## config.mk

```make
export PLATFORM = asap7
export DESIGN_NAME = ppu_vram_port_flat
export DESIGN_NICKNAME = d
export VERILOG_FILES = /design/src/rtl/ppu_vram_port_if.sv /design/src/rtl/ppu_vram_port.sv /design/src/flat_wrapper.sv
export SDC_FILE = /design/constraint.sdc
export NUM_CORES = 1
export LEC_CHECK = 0
export BUFFER_PORTS_ARGS = -buffer_cell BUFx2_ASAP7_75t_R
export CAP_MARGIN = 20
export CORE_MARGIN = 1
export CORE_UTILIZATION = 40
export CORNER = BC
export DETAILED_ROUTE_END_ITERATION = 12
export PLACE_DENSITY = 0.61
export SETUP_SLACK_MARGIN = 40.0
export SLEW_MARGIN = 0
export SYNTH_ARGS = -nofsm -noshare
export SYNTH_HDL_FRONTEND = slang
export SYNTH_SLANG_ARGS = --single-unit
```

## constraint.sdc

```tcl
# times in ps, capacitances in fF
create_clock -name clk -period 300 [get_ports clk]
set_input_delay 15 -clock clk [delete_from_list [all_inputs] [get_ports clk]]
set_output_delay 15 -clock clk [all_outputs]
set_load 2 [all_outputs]
```

## src/rtl/ppu_vram_port_if.sv

```systemverilog
// Bus bundle between the CPU/render/memory side and the PPUADDR/PPUDATA access engine.
// The engine connects through the slave modport; the surrounding system uses master.
interface ppu_vram_port_if #(
  parameter int unsigned ADDR_W = 14
);
  // CPU register access
  logic              cpu_sel;
  logic [2:0]        cpu_reg;
  logic              cpu_rw;
  logic [7:0]        cpu_data_i;
  logic [7:0]        cpu_data_o;
  logic              inc32;
  // Render fetch
  logic              rend_req;
  logic [ADDR_W-1:0] rend_addr;
  logic              rend_valid;
  // Memory map port
  logic [ADDR_W-1:0] mem_addr;
  logic              mem_rw;
  logic [7:0]        mem_wdata;
  logic [7:0]        mem_data_i;
  // Palette RAM side port
  logic              pal_we;
  logic [4:0]        pal_addr;
  logic [7:0]        pal_wdata;
  logic [7:0]        pal_rdata;
  // Status
  logic              busy;
  logic              drop;

  modport slave (
    input  cpu_sel, cpu_reg, cpu_rw, cpu_data_i, inc32,
    input  rend_req, rend_addr,
    input  mem_data_i, pal_rdata,
    output cpu_data_o, rend_valid,
    output mem_addr, mem_rw, mem_wdata,
    output pal_we, pal_addr, pal_wdata,
    output busy, drop
  );

  modport master (
    output cpu_sel, cpu_reg, cpu_rw, cpu_data_i, inc32,
    output rend_req, rend_addr,
    output mem_data_i, pal_rdata,
    input  cpu_data_o, rend_valid,
    input  mem_addr, mem_rw, mem_wdata,
    input  pal_we, pal_addr, pal_wdata,
    input  busy, drop
  );
endinterface

```

## src/rtl/ppu_vram_port.sv

```systemverilog
// PPUADDR/PPUDATA access engine: VRAM address/toggle registers, read buffer,
// single-slot CPU access queue arbitrated behind render fetches, and palette side port.
module ppu_vram_port #(
  parameter int unsigned ADDR_W   = 14,
  parameter logic [5:0]  PAL_PAGE = 6'h3F
) (
  input logic            clk,
  input logic            rst,
  ppu_vram_port_if.slave bus
);

  localparam int unsigned HiW = ADDR_W - 8;

  logic [ADDR_W-1:0] v_q, v_d;
  logic [ADDR_W-1:0] t_q, t_d;
  logic              w_q, w_d;
  logic              pend_q, pend_d;
  logic [ADDR_W-1:0] pend_addr_q, pend_addr_d;
  logic              pend_rw_q, pend_rw_d;
  logic [7:0]        pend_data_q, pend_data_d;
  logic [7:0]        rd_buf_q, rd_buf_d;
  logic [7:0]        cpu_data_q, cpu_data_d;
  logic              rd_ret_q, rd_ret_d;
  logic              rend_valid_q;

  logic              acc2_rd;
  logic              acc6_wr;
  logic              acc7;
  logic              acc7_ok;
  logic              is_pal;
  logic              issue_cpu;
  logic [ADDR_W-1:0] v_inc;
  logic [ADDR_W-1:0] nt_addr;

  // Access decode
  assign acc2_rd   = bus.cpu_sel && (bus.cpu_reg == 3'd2) && bus.cpu_rw;
  assign acc6_wr   = bus.cpu_sel && (bus.cpu_reg == 3'd6) && !bus.cpu_rw;
  assign acc7      = bus.cpu_sel && (bus.cpu_reg == 3'd7);
  assign acc7_ok   = acc7 && !pend_q;
  assign is_pal    = (v_q[ADDR_W-1:ADDR_W-6] == PAL_PAGE);
  assign issue_cpu = pend_q && !bus.rend_req;
  assign v_inc     = v_q + (bus.inc32 ? ADDR_W'(32) : ADDR_W'(1));
  // Palette reads refill the buffer from the nametable mirror underneath.
  assign nt_addr   = {2'b10, v_q[ADDR_W-3:0]};

  always_comb begin
    v_d         = v_q;
    t_d         = t_q;
    w_d         = w_q;
    pend_d      = pend_q;
    pend_addr_d = pend_addr_q;
    pend_rw_d   = pend_rw_q;
    pend_data_d = pend_data_q;
    rd_buf_d    = rd_buf_q;
    cpu_data_d  = cpu_data_q;
    rd_ret_d    = issue_cpu && pend_rw_q;

    if (rd_ret_q) begin
      rd_buf_d = bus.mem_data_i;
    end
    if (issue_cpu) begin
      pend_d = 1'b0;
    end

    if (acc2_rd) begin
      w_d = 1'b0;
    end

    if (acc6_wr) begin
      if (!w_q) begin
        t_d[ADDR_W-1:8] = bus.cpu_data_i[HiW-1:0];
        w_d             = 1'b1;
      end else begin
        t_d[7:0] = bus.cpu_data_i;
        v_d      = {t_q[ADDR_W-1:8], bus.cpu_data_i};
        w_d      = 1'b0;
      end
    end

    // Accepted only with an empty slot, so it never collides with issue_cpu.
    if (acc7_ok) begin
      v_d = v_inc;
      if (!bus.cpu_rw) begin
        if (!is_pal) begin
          pend_d      = 1'b1;
          pend_addr_d = v_q;
          pend_rw_d   = 1'b0;
          pend_data_d = bus.cpu_data_i;
        end
      end else begin
        pend_d    = 1'b1;
        pend_rw_d = 1'b1;
        if (is_pal) begin
          cpu_data_d  = bus.pal_rdata;
          pend_addr_d = nt_addr;
        end else begin
          cpu_data_d  = rd_buf_q;
          pend_addr_d = v_q;
        end
      end
    end
  end

  always_ff @(posedge clk or negedge rst) begin
    if (!rst) begin
      v_q          <= '0;
      t_q          <= '0;
      w_q          <= 1'b0;
      pend_q       <= 1'b0;
      pend_addr_q  <= '0;
      pend_rw_q    <= 1'b0;
      pend_data_q  <= '0;
      rd_buf_q     <= '0;
      cpu_data_q   <= '0;
      rd_ret_q     <= 1'b0;
      rend_valid_q <= 1'b0;
    end else begin
      v_q          <= v_d;
      t_q          <= t_d;
      w_q          <= w_d;
      pend_q       <= pend_d;
      pend_addr_q  <= pend_addr_d;
      pend_rw_q    <= pend_rw_d;
      pend_data_q  <= pend_data_d;
      rd_buf_q     <= rd_buf_d;
      cpu_data_q   <= cpu_data_d;
      rd_ret_q     <= rd_ret_d;
      rend_valid_q <= bus.rend_req;
    end
  end

  // Memory port: render first, then the queued CPU access, else idle read of v.
  always_comb begin
    bus.mem_addr  = v_q;
    bus.mem_rw    = 1'b1;
    bus.mem_wdata = pend_data_q;
    if (bus.rend_req) begin
      bus.mem_addr = bus.rend_addr;
    end else if (pend_q) begin
      bus.mem_addr = pend_addr_q;
      bus.mem_rw   = pend_rw_q;
    end
  end

  assign bus.pal_we     = rst && acc7_ok && !bus.cpu_rw && is_pal;
  assign bus.pal_addr   = v_q[4:0];
  assign bus.pal_wdata  = bus.cpu_data_i;
  assign bus.drop       = rst && acc7 && pend_q;
  assign bus.busy       = pend_q;
  assign bus.cpu_data_o = cpu_data_q;
  assign bus.rend_valid = rend_valid_q;

endmodule

```

## src/flat_wrapper.sv

```systemverilog
// flat-port wrapper written by rule: the top's interface ports become plain ports
module ppu_vram_port_flat 
#(
  parameter int unsigned ADDR_W   = 14,
  parameter logic [5:0]  PAL_PAGE = 6'h3F
)
  (clk, rst, bus_cpu_sel, bus_cpu_reg, bus_cpu_rw, bus_cpu_data_i, bus_inc32, bus_rend_req, bus_rend_addr, bus_mem_data_i, bus_pal_rdata, bus_cpu_data_o, bus_rend_valid, bus_mem_addr, bus_mem_rw, bus_mem_wdata, bus_pal_we, bus_pal_addr, bus_pal_wdata, bus_busy, bus_drop);
  ppu_vram_port_if #(.ADDR_W(ADDR_W)) bus_i ();
  input logic clk;
  input logic rst;
  input wire logic [$bits(bus_i.cpu_sel)-1:0] bus_cpu_sel;
  input wire logic [$bits(bus_i.cpu_reg)-1:0] bus_cpu_reg;
  input wire logic [$bits(bus_i.cpu_rw)-1:0] bus_cpu_rw;
  input wire logic [$bits(bus_i.cpu_data_i)-1:0] bus_cpu_data_i;
  input wire logic [$bits(bus_i.inc32)-1:0] bus_inc32;
  input wire logic [$bits(bus_i.rend_req)-1:0] bus_rend_req;
  input wire logic [$bits(bus_i.rend_addr)-1:0] bus_rend_addr;
  input wire logic [$bits(bus_i.mem_data_i)-1:0] bus_mem_data_i;
  input wire logic [$bits(bus_i.pal_rdata)-1:0] bus_pal_rdata;
  output wire logic [$bits(bus_i.cpu_data_o)-1:0] bus_cpu_data_o;
  output wire logic [$bits(bus_i.rend_valid)-1:0] bus_rend_valid;
  output wire logic [$bits(bus_i.mem_addr)-1:0] bus_mem_addr;
  output wire logic [$bits(bus_i.mem_rw)-1:0] bus_mem_rw;
  output wire logic [$bits(bus_i.mem_wdata)-1:0] bus_mem_wdata;
  output wire logic [$bits(bus_i.pal_we)-1:0] bus_pal_we;
  output wire logic [$bits(bus_i.pal_addr)-1:0] bus_pal_addr;
  output wire logic [$bits(bus_i.pal_wdata)-1:0] bus_pal_wdata;
  output wire logic [$bits(bus_i.busy)-1:0] bus_busy;
  output wire logic [$bits(bus_i.drop)-1:0] bus_drop;
  assign bus_i.cpu_sel = bus_cpu_sel;
  assign bus_i.cpu_reg = bus_cpu_reg;
  assign bus_i.cpu_rw = bus_cpu_rw;
  assign bus_i.cpu_data_i = bus_cpu_data_i;
  assign bus_i.inc32 = bus_inc32;
  assign bus_i.rend_req = bus_rend_req;
  assign bus_i.rend_addr = bus_rend_addr;
  assign bus_i.mem_data_i = bus_mem_data_i;
  assign bus_i.pal_rdata = bus_pal_rdata;
  assign bus_cpu_data_o = bus_i.cpu_data_o;
  assign bus_rend_valid = bus_i.rend_valid;
  assign bus_mem_addr = bus_i.mem_addr;
  assign bus_mem_rw = bus_i.mem_rw;
  assign bus_mem_wdata = bus_i.mem_wdata;
  assign bus_pal_we = bus_i.pal_we;
  assign bus_pal_addr = bus_i.pal_addr;
  assign bus_pal_wdata = bus_i.pal_wdata;
  assign bus_busy = bus_i.busy;
  assign bus_drop = bus_i.drop;
  ppu_vram_port #(.ADDR_W(ADDR_W), .PAL_PAGE(PAL_PAGE)) u_core (.clk(clk), .rst(rst), .bus(bus_i));
endmodule
```

======== After elaboration in Yosys (flattened, before gate mapping) ========
Cells that the tools add are included.
W data, S select, Z words.
word-level totals
  flip-flop bits (word level) ............. 63
  input bits .............................. 47
  output and inout port bits .............. 48
  logic and storage cells ................. 65
operators by class
  $add $sub $neg .......................... 1
  equal/unequal tests ..................... 5
  mux-type cells .......................... 21
  bitwise operators ....................... 3
  reduce and logical (&&, ||, !) cells .... 24
operators with widths
  kind                  number
  $mux W14              8
  $add A14 B14 Y14      1
  $logic_and A1 B1 Y1   13
  $mux W1               11
  $mux W8               1
  $reduce_and A2 Y1     4
  $eq A3 B3 Y1 const B  2
  $eq A6 B6 Y1 const B  1
  $mux W6               1
  $reduce_bool A2 Y1    3
  $eq A3 B2 Y1 const B  1
  $logic_not A1 Y1      3
  $not A1 Y1            3
  $reduce_and A3 Y1     1
  $ne A2 B2 Y1 const B  1

======== Depth between registers and ports, before layout ========
Gate-level depths: netlist of run 1.
  word-level depth ........................ 6
  depth in mapped cells ................... 8

======== Least setup slack after synthesis of run 1 ========
OpenSTA, ideal clock, no wires.
  path type ............................... register to register
  start ................................... register u_core.v_q[2]
  end ..................................... register u_core.v_q[5]
  library setup time ...................... 14.7 ps
  arrival ................................. 188.4 ps
  slack ................................... 97.0 ps
  stages on the path, launching flop included .. 8
  buffers on the path ..................... 0
  period minus slack after synthesis ...... 203.0 ps
  path through ............................ DFFASRHQNx1 OR4x1 OR3x1 INVx1 FAx1 NAND2x1 OA21x2 OA21x2
on the way
  longest elaborated chain between the ends .. 2
ends and longest elaborated chain
  item                      RTL line              text
  start: declaration        ppu_vram_port.sv:14   logic [ADDR_W-1:0] v_q, v_d;
  start signal: assignment  ppu_vram_port.sv:118  v_q <= v_d;
  $add A14 B14 Y14          ppu_vram_port.sv:42   assign v_inc = v_q + (bus.inc32 ? ADDR_W'(32) : ADDR_W'(1));
  $mux W14                  ppu_vram_port.sv:81   if (acc7_ok) begin
Every way passes these cells.
A chain may end at the register's enable or synchronous reset.

======== Final worst setup path of run 1 ========
  start ................................... register u_core.v_q[11]
  end ..................................... output port bus_pal_we
on the way
  longest elaborated chain between the ends .. 2
ends and longest elaborated chain
  item                 RTL line              text
  $eq A6 B6 Y1         ppu_vram_port.sv:40   assign is_pal = (v_q[ADDR_W-1:ADDR_W-6] == PAL_PAGE);
  $logic_and A1 B1 Y1  ppu_vram_port.sv:145  assign bus.pal_we = rst && acc7_ok && !bus.cpu_rw && is_pal;
  end: declaration     flat_wrapper.sv:25    output wire logic [$bits(bus_i.pal_we)-1:0] bus_pal_we;
Every way passes these cells.

==> summary.md, run 1 <==
| Metric | Value |
|---|---|
| Final nets | `623` |
| Via density per instance | `6.35` |
| Post-synthesis adder-cell area fraction | `0.382%` |
| Slew margin rel. | `59.3%` |
| Gr usage total | `7.99%` |
| Worst vdd ir | `4620 uV` |
| Synthesized area | `53.5 um^2` |
| Pwr Total | `1.10 mW` |
| Die W | `13.6 um` |
| Max Clock Freq | `4.19 GHz` |
| Most frequent cell after synthesis | `DFFASRHQNx1` |
| Top Ports | `95` |
| CTS tree | `done` |
| Setup_tns | `0 ps` |
| Num CTS Buffers | `9` |
| CTS H-Tree Depth | `3` |
| Sw Ratio | `33.3%` |
| Yosys reg bits | `63` |
| Buffers added on ports | `94` |
| Cell variety after synth | `33` |
| FP Rows | `42` |
| Final period utilization | `79.6%` |
| Initial Util | `41.0%` |
| Final Util | `51.9%` |
| Post-synthesis simple-gate area fraction | `18.9%` |
| Register area share after synthesis | `44.6%` |
| Clock share of power | `20.8%` |
| Max cap viols | `0` |
| Clk_skew | `2.62 ps` |
| Int Power | `737 uW` |
| Switching pwr | `368 uW` |
| Startpoint types | `flip-flop` |
| M2 WL | `460 um` |
| Crit-path max FO | `10` |
| HPWL after DPL | `832 um` |
| M3 Wirelength | `543 um` |
| Yosys top cell by area | `DFFASRHQNx1` |
| Non-filler cells, final | `664` |
| Fill count | `742` |
| Sequential power share | `45.4%` |
| Crit path kind | `flip-flop to output pin` |
| Main combinational cell family by area after synthesis | `compound AO/OA/AOI/OAI gates` |
| Cell count after synthesis | `394` |
| Die outline area | `184 um^2` |
| # placed instances | `598` |
| Global route overflow | `0` |
| P&R area growth vs syn | `26.5%` |
| Root Driver | `BUFx4` |
| Pin count of the biggest net entering global routing | `41` |
| Final Instance Area | `67.7 um^2` |
| Via count | `4216` |
| GP Congestion | `0.559` |
| Static leakage | `32.6 nW` |
| P per Cell Area | `16300 nW/um^2` |
| Max Slew Vio Count | `0` |
| Outcome | `finished clean` |
| Final Hold Viols | `0` |
| Drt drc | `0` |
| Synth Warn # | `1` |
| CTS sink count | `63` |
| Die Y | `13.6 um` |
| Worst-Skew Late Latency | `45 ps` |
| Vias in the first global route | `3991` |
| Drt first pass iters | `3` |
| Initial DRC Count | `112` |
| Antenna fix cells | `0` |
| Post-route antenna net violation count | `0` |
| Top cells by count, synth | `DFFASRHQNx1, INVx1, NAND2x1` |
| Syn avg cell area | `0.136 um^2` |
| WL M4 | `128 um` |
| Xor/xnor share of the synthesized area | `0%` |
| Post-synth top area share | `44.6%` |
| First-pass GRT wire length | `1.87 mm` |
| DP Area | `62.3 um^2` |
| Multi-input gate area | `23.5 um^2` |
| Critical path endpoint category | `output pin` |
| Synth area leaders | `DFFASRHQNx1, NAND2x1, AO21x1` |
| WL/cell | `1.78 um` |
| Slew @ Worst Pin | `130 ps` |
| RSZ-0062 raised after global routing | `false` |
| Register area | `23.9 um^2` |
| Main flop type after synthesis | `DFFASRHQNx1` |
| CTS max path bufs | `2` |
| WP data required | `285 ps` |
| Share of cells above drive strength 1 | `39.3%` |
| Final wirelength | `1.18 mm` |
| Post-synthesis compound-gate area fraction | `24.6%` |
| Logic pwr share | `33.8%` |
| Min cycle time layout | `239 ps` |
| Worst Hold Class | `primary input to flip-flop` |
| Clock transition at the registers of the reported paths | `14 ps` |
| Core Area | `130 um^2` |
| Data arrival, critical path | `224 ps` |
| Asr flop ratio synth | `100%` |
| Final setup vio count | `0` |
==> state kept, by name, indices dropped and copies added, names as in the netlist <==
register and cells:
u_core.bus.mem_wdata 8, u_core.rd_ret_q 1, u_core.pend_rw_q 1, u_core.bus.rend_valid 1, u_core.pend_addr_q 14, u_core.rd_buf_q 8, u_core.w_q 1, u_core.bus.cpu_data_o 8
u_core.bus.busy 1, u_core.v_q 14, u_core.t_q 6
==> worst paths after layout <==
check                                              end  cells after the start  slack [ps]          startpoint
worst min register to register      u_core.rd_buf_q[0]                      1          38  u_core.rd_buf_q[0]
worst max-delay path                        bus_pal_we                      4          61      u_core.v_q[11]
max in group asynchronous                u_core.t_q[8]                      3         264                 rst
min in group asynchronous       u_core.pend_addr_q[11]                      3           8                 rst
worst max register to register           u_core.v_q[5]                      7          80       u_core.v_q[2]
worst min-delay path                     u_core.v_q[3]                      3           3   bus_cpu_data_i[3]
==> layer usage <==
metal,GRT usage (%),share of wire [%]
M2,18.2,39
M7,0,0
M5,2.78,4.1
M3,15.4,46
M4,2.88,11
M6,0,0
==> stage by stage <==
stage | hold slack, ps | worst slack [ps]
floorplan | -1.90 | 97.0
global placement | 28.2 | 79.9
detailed placement | 28.5 | 76.5
CTS | 1.97 | 45.6
global route | 1.14 | 53.4
finish | 2.60 | 61.3
==> worst max-delay path: stages (launching register included) <==
cell         delay, ps
DFFASRHQNx1         61
OR5x1               51
NOR2x2              23
AND4x1              25
BUFx2               16
==> placed cells by master, fill, tap and decap left out, drive strengths merged, types with 6 or more instances in the layout <==
master	Yosys	layout
INV	61	61
AO21	42	42
OR4	6	6
AO32	6	6
OAI21	11	11
DFFASRHQN	63	63
BUF	38	162
OA22	8	8
NOR2	20	20
TIEHI	1	63
OA211	21	21
NAND2	49	49
OA21	25	25
OR3	9	9
AND4	7	7
==> kinds of logic (layout without fill, tap and decap cells) <==
kind of cell / count (synthesis) / after routing
and+or+nand+nor: 108 / 108
other: 1 / 63
AOI/OAI and AO/OA: 122 / 122
DFF: 63 / 63
adders and majority gates: 1 / 1
buffers and inverters: 99 / 223
==> power groups by stage <==
stage	clock network [mW]	logic (mW)	registers (mW)
after floorplan	0	0.305	0.481
after global placement	0	0.356	0.506
after detailed placement	0	0.358	0.508
after CTS	0.233	0.374	0.501
after global routing	0.242	0.392	0.508
final	0.230	0.373	0.502
==> area by class of cell <==
cell class	instances	share of cell area, %
multi-input cells	231	34.8
clock buffers	16	2.41
well taps	84	3.62
repair buffers	146	15.9
tie cells	63	4.07
flip-flops and latches	63	35.3
inverters	61	3.94
==> what timing repair did <==
item,4_1_cts,5_1_grt
resized for setup,1,0
setup buffers,0,4
setup endpoints to repair,1,1
hold buffers,46,0
pin swaps,0,0
endpoints found under the hold margin,62,0
Power figures use the tool's default switching activity.
==> run 2: changes to the inputs <==
--- a/config.mk
+++ b/config.mk
@@ -5,13 +5,14 @@
 export SDC_FILE = /design/constraint.sdc
 export NUM_CORES = 1
 export LEC_CHECK = 0
+export ABC_AREA = 1
 export BUFFER_PORTS_ARGS = -buffer_cell BUFx2_ASAP7_75t_R
 export CAP_MARGIN = 20
 export CORE_MARGIN = 1
 export CORE_UTILIZATION = 40
 export CORNER = BC
 export DETAILED_ROUTE_END_ITERATION = 12
-export PLACE_DENSITY = 0.61
+export PLACE_DENSITY = 0.63
 export SETUP_SLACK_MARGIN = 40.0
 export SLEW_MARGIN = 0
 export SYNTH_ARGS = -nofsm -noshare
==> constraint.sdc (replaced) <==
# times in ps, capacitances in fF
create_clock -name clk -period 200 [get_ports clk]
set_input_delay 10 -clock clk [delete_from_list [all_inputs] [get_ports clk]]
set_output_delay 10 -clock clk [all_outputs]
set_load 2 [all_outputs]
==> run 2 against run 1 <==
Effect of this change: the run now ends with negative setup slack unresolved; non-clock buffer count up 85; worst hold slack lost 0.64 ps; flip-flop and latch count did not move; clock power is 65% higher; setup slack worse by 62 ps; count of clock-buffer cells in the layout down 3; synthesized area up 2.3%; largest cell class is now multi-input gates.
==> summary.md, run 2 <==
| Metric | Value |
|---|---|
| Outcome | `finished, violations left` |
| Failing checks | `negative setup slack` |
| Final nets | `726` |
| Most frequent cells in the layout | `BUFx2, DFFASRHQNx1, TIEHIx1` |
| Data arrival, critical path | `191 ps` |
| Syn avg cell area | `0.135 um^2` |
| M2 WL | `523 um` |
| Max Slew Vio Count | `0` |
| Final Hold Viols | `0` |
| Share of cells above drive strength 1 | `50.6%` |
| Gr usage total | `8.83%` |
| Register area share after synthesis | `43.6%` |
| Slew margin rel. | `64.1%` |
| P&R area growth vs syn | `49.3%` |
| Final wirelength | `1.34 mm` |
| WP data required | `190 ps` |
| Top Metal Used | `M5` |
| CTS tree | `done` |
| Global route overflow | `0` |
| Root Driver | `BUFx4` |
| Hold EP | `u_core.bus.rend_valid` |
| Cell count after synthesis | `404` |
| RSZ-0062 raised after global routing | `true` |
| Post-route antenna net violation count | `0` |
| Top flop regs | `u_core.pend_addr_q (14), u_core.v_q (14)` |
| Slew @ Worst Pin | `115 ps` |
| Main flop type after synthesis | `DFFASRHQNx1` |
| Yosys reg bits | `63` |
| Die W | `13.7 um` |
| Final setup margin | `-1.09 ps` |
| Static leakage | `47.4 nW` |
| Core Area | `135 um^2` |
| Die Y | `13.7 um` |
| Synthesized area | `54.7 um^2` |
| Pwr Total | `2.21 mW` |
| Max Clock Freq | `4.97 GHz` |
| FF-to-FF Start | `u_core.bus.busy` |
| Via count | `4622` |
| CTS H-Tree Depth | `3` |
| Cell variety after synth | `32` |
| HPWL after DPL | `887 um` |
| Pin count of the biggest net entering global routing | `35` |
| Clk_skew | `3.05 ps` |
| WL/cell | `1.74 um` |
| Initial DRC Count | `85` |
| Buffers added on ports | `94` |
| CTS max path bufs | `2` |
| Clock transition at the registers of the reported paths | `16 ps` |
| Final Instance Area | `81.7 um^2` |
| Max cap viols | `0` |
| Register area | `23.9 um^2` |
| Initial Util | `40.4%` |
| Fill count | `718` |
| Synth Warn # | `1` |
| Antenna fix cells | `0` |
| WHS Path Cells | `4` |
| Asr flop ratio synth | `100%` |
| Die outline area | `188 um^2` |
| Multi-input gate area | `28.1 um^2` |
| Post-synth top area share | `43.6%` |
| Worst-Skew Late Latency | `46 ps` |
| R2R Setup Slk | `4 ps` |
| Min cycle time layout | `201 ps` |
| DP Area | `67.1 um^2` |
| R2r endpoint | `u_core.pend_addr_q[5]` |
| M3 Wirelength | `672 um` |
| Worst Hold Class | `primary input to flip-flop` |
| P per Cell Area | `27000 nW/um^2` |
| Via density per instance | `6.02` |
| Final period utilization | `101%` |
| Final Util | `60.3%` |
| Top Ports | `95` |
| Synth area leaders | `DFFASRHQNx1, NOR2x1, OA21x2` |
| Num CTS Buffers | `9` |
| Startpoint types | `flip-flop` |
| Top cells by count, synth | `DFFASRHQNx1, INVx1, NOR2x1` |
| CTS sink count | `63` |
| Yosys top cell by area | `DFFASRHQNx1` |
| Most frequent cell after synthesis | `DFFASRHQNx1` |
| FP Rows | `43` |
| Worst hold path startpoint | `bus_rend_req` |
| Drt drc | `0` |
| First-pass GRT wire length | `2.17 mm` |
| Worst r2r path cells | `8` |
| GP Congestion | `0.568` |
| Crit-path max FO | `2` |
| Worst vdd ir | `9530 uV` |
| Vias in the first global route | `4545` |
| Crit path kind | `flip-flop to output pin` |
| Most common cell after layout, fill and taps aside | `BUFx2` |
| WL M4 | `93 um` |
| Final setup vio count | `1` |
| Drt first pass iters | `4` |
| Critical path endpoint category | `output pin` |
run 2: cell count changes in the layout (fill, tap and decap cells not counted), moves of 7 or more:
| cell | change |
|---|---|
| OAI21x1 | +9 |
| NAND2x1 | -15 |
| OA22x2 | -7 |
| NOR2x1 | +7 |
| BUFx6f | +21 |
| NAND2x2 | +12 |
| OR3x1 | -7 |
| OAI22x1 | +10 |
| OA211x2 | -20 |
| AOI21x1 | +8 |
| INVx1 | -16 |
| NOR2x2 | +19 |
| OA21x2 | +12 |
| BUFx3 | +51 |
run 2: timing repair:
action	in CTS	in global routing
hold endpoints to repair	106	8
gates resized for setup	78	20
endpoints found under the setup margin	66	64
hold buffers	66	5
setup buffers	31	5
cloned	8	0
pin swaps	28	8
run 2: how the worst max path moves through the flow:
stage / from / end / slack [ps]
final: u_core.v_q[8] / bus_pal_we / -1
after global placement: u_core.v_q[2] / u_core.v_q[5] / 14
after CTS: u_core.v_q[8] / bus_pal_we / 1
after floorplan: u_core.v_q[8] / u_core.bus.mem_wdata[5] / -14
after global routing: u_core.v_q[8] / bus_pal_we / -9
after detailed placement: u_core.v_q[2] / u_core.v_q[5] / 8
run 2: where the power goes:
part	switching [mW]	leakage [nW]	internal [mW]
combinational	0.444	38.5	0.542
clock	0.172	1.44	0.208
sequential	0.156	7.44	0.684
run 2: cell type report:
cell class | instances | share of cell area (%)
repair buffers | 231 | 24.5
flip-flops and latches | 63 | 29.2
clock inverters | 2 | 0.178
multi-input cells | 255 | 34.4
well taps | 86 | 3.07
inverters | 55 | 3.28
tie cells | 63 | 3.37
clock buffers | 13 | 2.00
run 2: cell families after synthesis:
kind of cell	after synthesis	synth area share (%)
AOI/OAI and AO/OA	136	26.4
xor gates and xnor gates	2	0.586
adders and majority gates	1	0.373
buffers and inverters	86	9.03
DFF	63	43.6
other	1	0.0799
and+or+nand+nor	115	19.9
run 2: critical path, stage by stage (launching register included):
cell	delay, ps
DFFASRHQNx1	47
NOR2x1	14
AND3x4	23
NAND2x2	8
BUFx6f	13
INVx2	5
AND4x1	21
BUFx3	15
run 2: layer usage:
layer | vias up | track usage (%)
M1 | 1790 | -
M2 | 2539 | 20.5
M3 | 238 | 17.4
M4 | 55 | 2.31
M5 | 0 | 2.91
M6 | 0 | 0
M7 | - | 0
run 2: metrics by stage:
step	hold WS [ps]	setup TNS, ps	instances	worst slack (ps)
floorplan	-6.90	-93.3	466	-13.9
global placement	14.6	0	638	13.5
detailed placement	14.7	0	638	8.28
CTS	0.193	0	758	1.17
global route	0.134	-9.92	768	-8.64
finish	1.96	-1.09	768	-1.09
==> run 3: changes to the inputs <==
--- a/config.mk
+++ b/config.mk
@@ -11,6 +11,8 @@
 export CORE_MARGIN = 1
 export CORE_UTILIZATION = 40
 export CORNER = BC
+export CTS_BUF_LIST = BUFx8_ASAP7_75t_R
+export CTS_CLUSTER_SIZE = 16
 export DETAILED_ROUTE_END_ITERATION = 12
 export PLACE_DENSITY = 0.63
 export SETUP_SLACK_MARGIN = 40.0
==> run 3 against run 2 <==
Effect of this change: the flow now finishes without violations; clock power rose by 9.2%; core utilization decreased by 1.7 points; die area unchanged; maximum frequency up 4.9%; clock skew decreased by 0.78 ps; combinational power shrank 4.1%; final cell count fell by 3.5%; critical path depth up 2; total power down 0.51%; critical path type is now flip-flop to flip-flop; largest cell class unchanged.
==> summary.md, run 3 (synthesis results as in run 2) <==
| Metric | Value |
|---|---|
| Outcome | `finished clean` |
| CTS tree | `done` |
| First-pass GRT wire length | `2.12 mm` |
| Setup_tns | `0 ps` |
| Place WS | `8.28 ps` |
| Final Instance Area | `79.3 um^2` |
| Worst hold path startpoint | `bus_cpu_data_i[4]` |
| Clock transition at the registers of the reported paths | `12 ps` |
| Via count | `4513` |
| Switching pwr | `761 uW` |
| Slew margin rel. | `63.8%` |
| Initial DRC Count | `94` |
| Static leakage | `45.2 nW` |
| Die W | `13.7 um` |
| RSZ-0062 raised after global routing | `true` |
| Antenna fix cells | `0` |
| Num CTS Buffers | `9` |
| Final wirelength | `1.29 mm` |
| Share of cells above drive strength 1 | `46.9%` |
| GP Congestion | `0.568` |
| WL/cell | `1.74 um` |
| Pwr Total | `2.20 mW` |
| Data arrival, critical path | `217 ps` |
| FF-to-FF Start | `u_core.v_q[8]` |
| HPWL after DPL | `887 um` |
| Pin count of the biggest net entering global routing | `35` |
| Max Slew Vio Count | `0` |
| Int Power | `1.43 mW` |
| CTS sink count | `63` |
| Sequential power share | `38.0%` |
| Gr usage total | `8.69%` |
| Top Ports | `95` |
| Most frequent cells in the layout | `BUFx2, DFFASRHQNx1, TIEHIx1` |
| Clock share of power | `18.9%` |
| M2 WL | `521 um` |
| M3 Wirelength | `630 um` |
| Top flop regs | `u_core.pend_addr_q (14), u_core.v_q (14)` |
| Final setup vio count | `0` |
| Post-route antenna net violation count | `0` |
| Core Area | `135 um^2` |
| Final setup margin | `8.34 ps` |
| Worst Hold Class | `primary input to flip-flop` |
| Slew @ Worst Pin | `116 ps` |
| CTS max path bufs | `2` |
| P&R area growth vs syn | `45.0%` |
| Worst r2r path cells | `9` |
| Max cap viols | `0` |
| WP data required | `225 ps` |
| CTS H-Tree Depth | `3` |
| Critical path endpoint category | `flip-flop` |
| DP Area | `67.1 um^2` |
| Final Hold Viols | `0` |
| Final period utilization | `95.8%` |
| Vias in the first global route | `4435` |
| Non-filler cells, final | `741` |
| Root Driver | `BUFx8` |
| Sw Ratio | `34.7%` |
| Global route overflow | `0` |
| Via density per instance | `6.09` |
| Drt first pass iters | `4` |
| Crit path kind | `flip-flop to flip-flop` |
| Startpoint types | `flip-flop` |
| Final Util | `58.6%` |
| # placed instances | `638` |
| Logic pwr share | `43.1%` |
| Clk_skew | `2.27 ps` |
| Hold_ws | `0.755 ps` |
| Die outline area | `188 um^2` |
| WHS Path Cells | `3` |
| Max Clock Freq | `5.22 GHz` |
| P per Cell Area | `27700 nW/um^2` |
| Min cycle time layout | `192 ps` |
| Initial Util | `40.4%` |
| Drt drc | `0` |
| Crit-path max FO | `5` |
| WL M4 | `88 um` |
| Buffers added on ports | `94` |
| Most common cell after layout, fill and taps aside | `BUFx2` |
| Final nets | `699` |
| Worst-Skew Late Latency | `40 ps` |
| Critical path origin | `u_core.v_q[8]` |
| Worst vdd ir | `9410 uV` |
| FP Rows | `43` |
| Die Y | `13.7 um` |
[run 3: cell count changes in the layout (fill, tap and decap cells not counted), sizes merged]
cell	delta
BUF	-30
INV	+3
[run 3: layer usage]
metal  part of all wire, %  vias to the layer above  global-route usage, %
M6                       0                        0                      0
M4                     6.8                       56                   1.91
M2                      40                     2477                   20.2
M7                       0                        -                      0
M5                     4.1                        0                   3.54
M3                      49                      244                   17.0
M1                       -                     1736                      -
[run 3: critical path: stages (launching register included)]
cell and delay [ps]:
DFFASRHQNx1 46, NOR2x1 14, AND3x4 23, NAND2x2 7
BUFx3 15, NAND2x2 13, NAND2x2 15, BUFx6f 21
NOR2x1 8, AO21x1 12
[run 3: final cells by class]
cell class / instances / area [um^2]
multi-input combinational: 255 / 27.7
inverter: 55 / 2.65
tie: 63 / 2.76
clock inverter: 5 / 0.306
fill: 724 / 56.1
sequential: 63 / 23.9
timing repair buffer: 204 / 17.8
tap: 86 / 2.51
clock buffer: 10 / 1.75
[run 3: timing repair]
action	CTS	global route
cloned	8	0
hold buffers	49	0
pin swaps	28	8
setup buffers	27	4
setup endpoints to repair	65	63
hold endpoints to repair	76	0
gates resized for setup	76	8
[run 3: final timing paths]
| path | slack (ps) | end |
|---|---|---|
| worst max-delay path | 8 | u_core.pend_addr_q[1] |
| worst min-delay path | 0.8 | u_core.t_q[12] |
| worst max register to register | 8 | u_core.pend_addr_q[1] |
| worst min register to register | 40 | u_core.bus.cpu_data_o[6] |
| max in group asynchronous | 167 | u_core.t_q[13] |
| min in group asynchronous | 5 | u_core.bus.rend_valid |
[run 3: power groups by stage]
| stage | clock [mW] | sequential (mW) | combinational (mW) |
|---|---|---|---|
| 2_1_floorplan | 0 | 0.833 | 0.598 |
| 3_3_place_gp | 0 | 0.834 | 0.781 |
| 3_5_place_dp | 0 | 0.837 | 0.789 |
| 4_1_cts | 0.418 | 0.829 | 0.936 |
| 5_1_grt | 0.433 | 0.845 | 0.989 |
| 6_report | 0.415 | 0.834 | 0.946 |
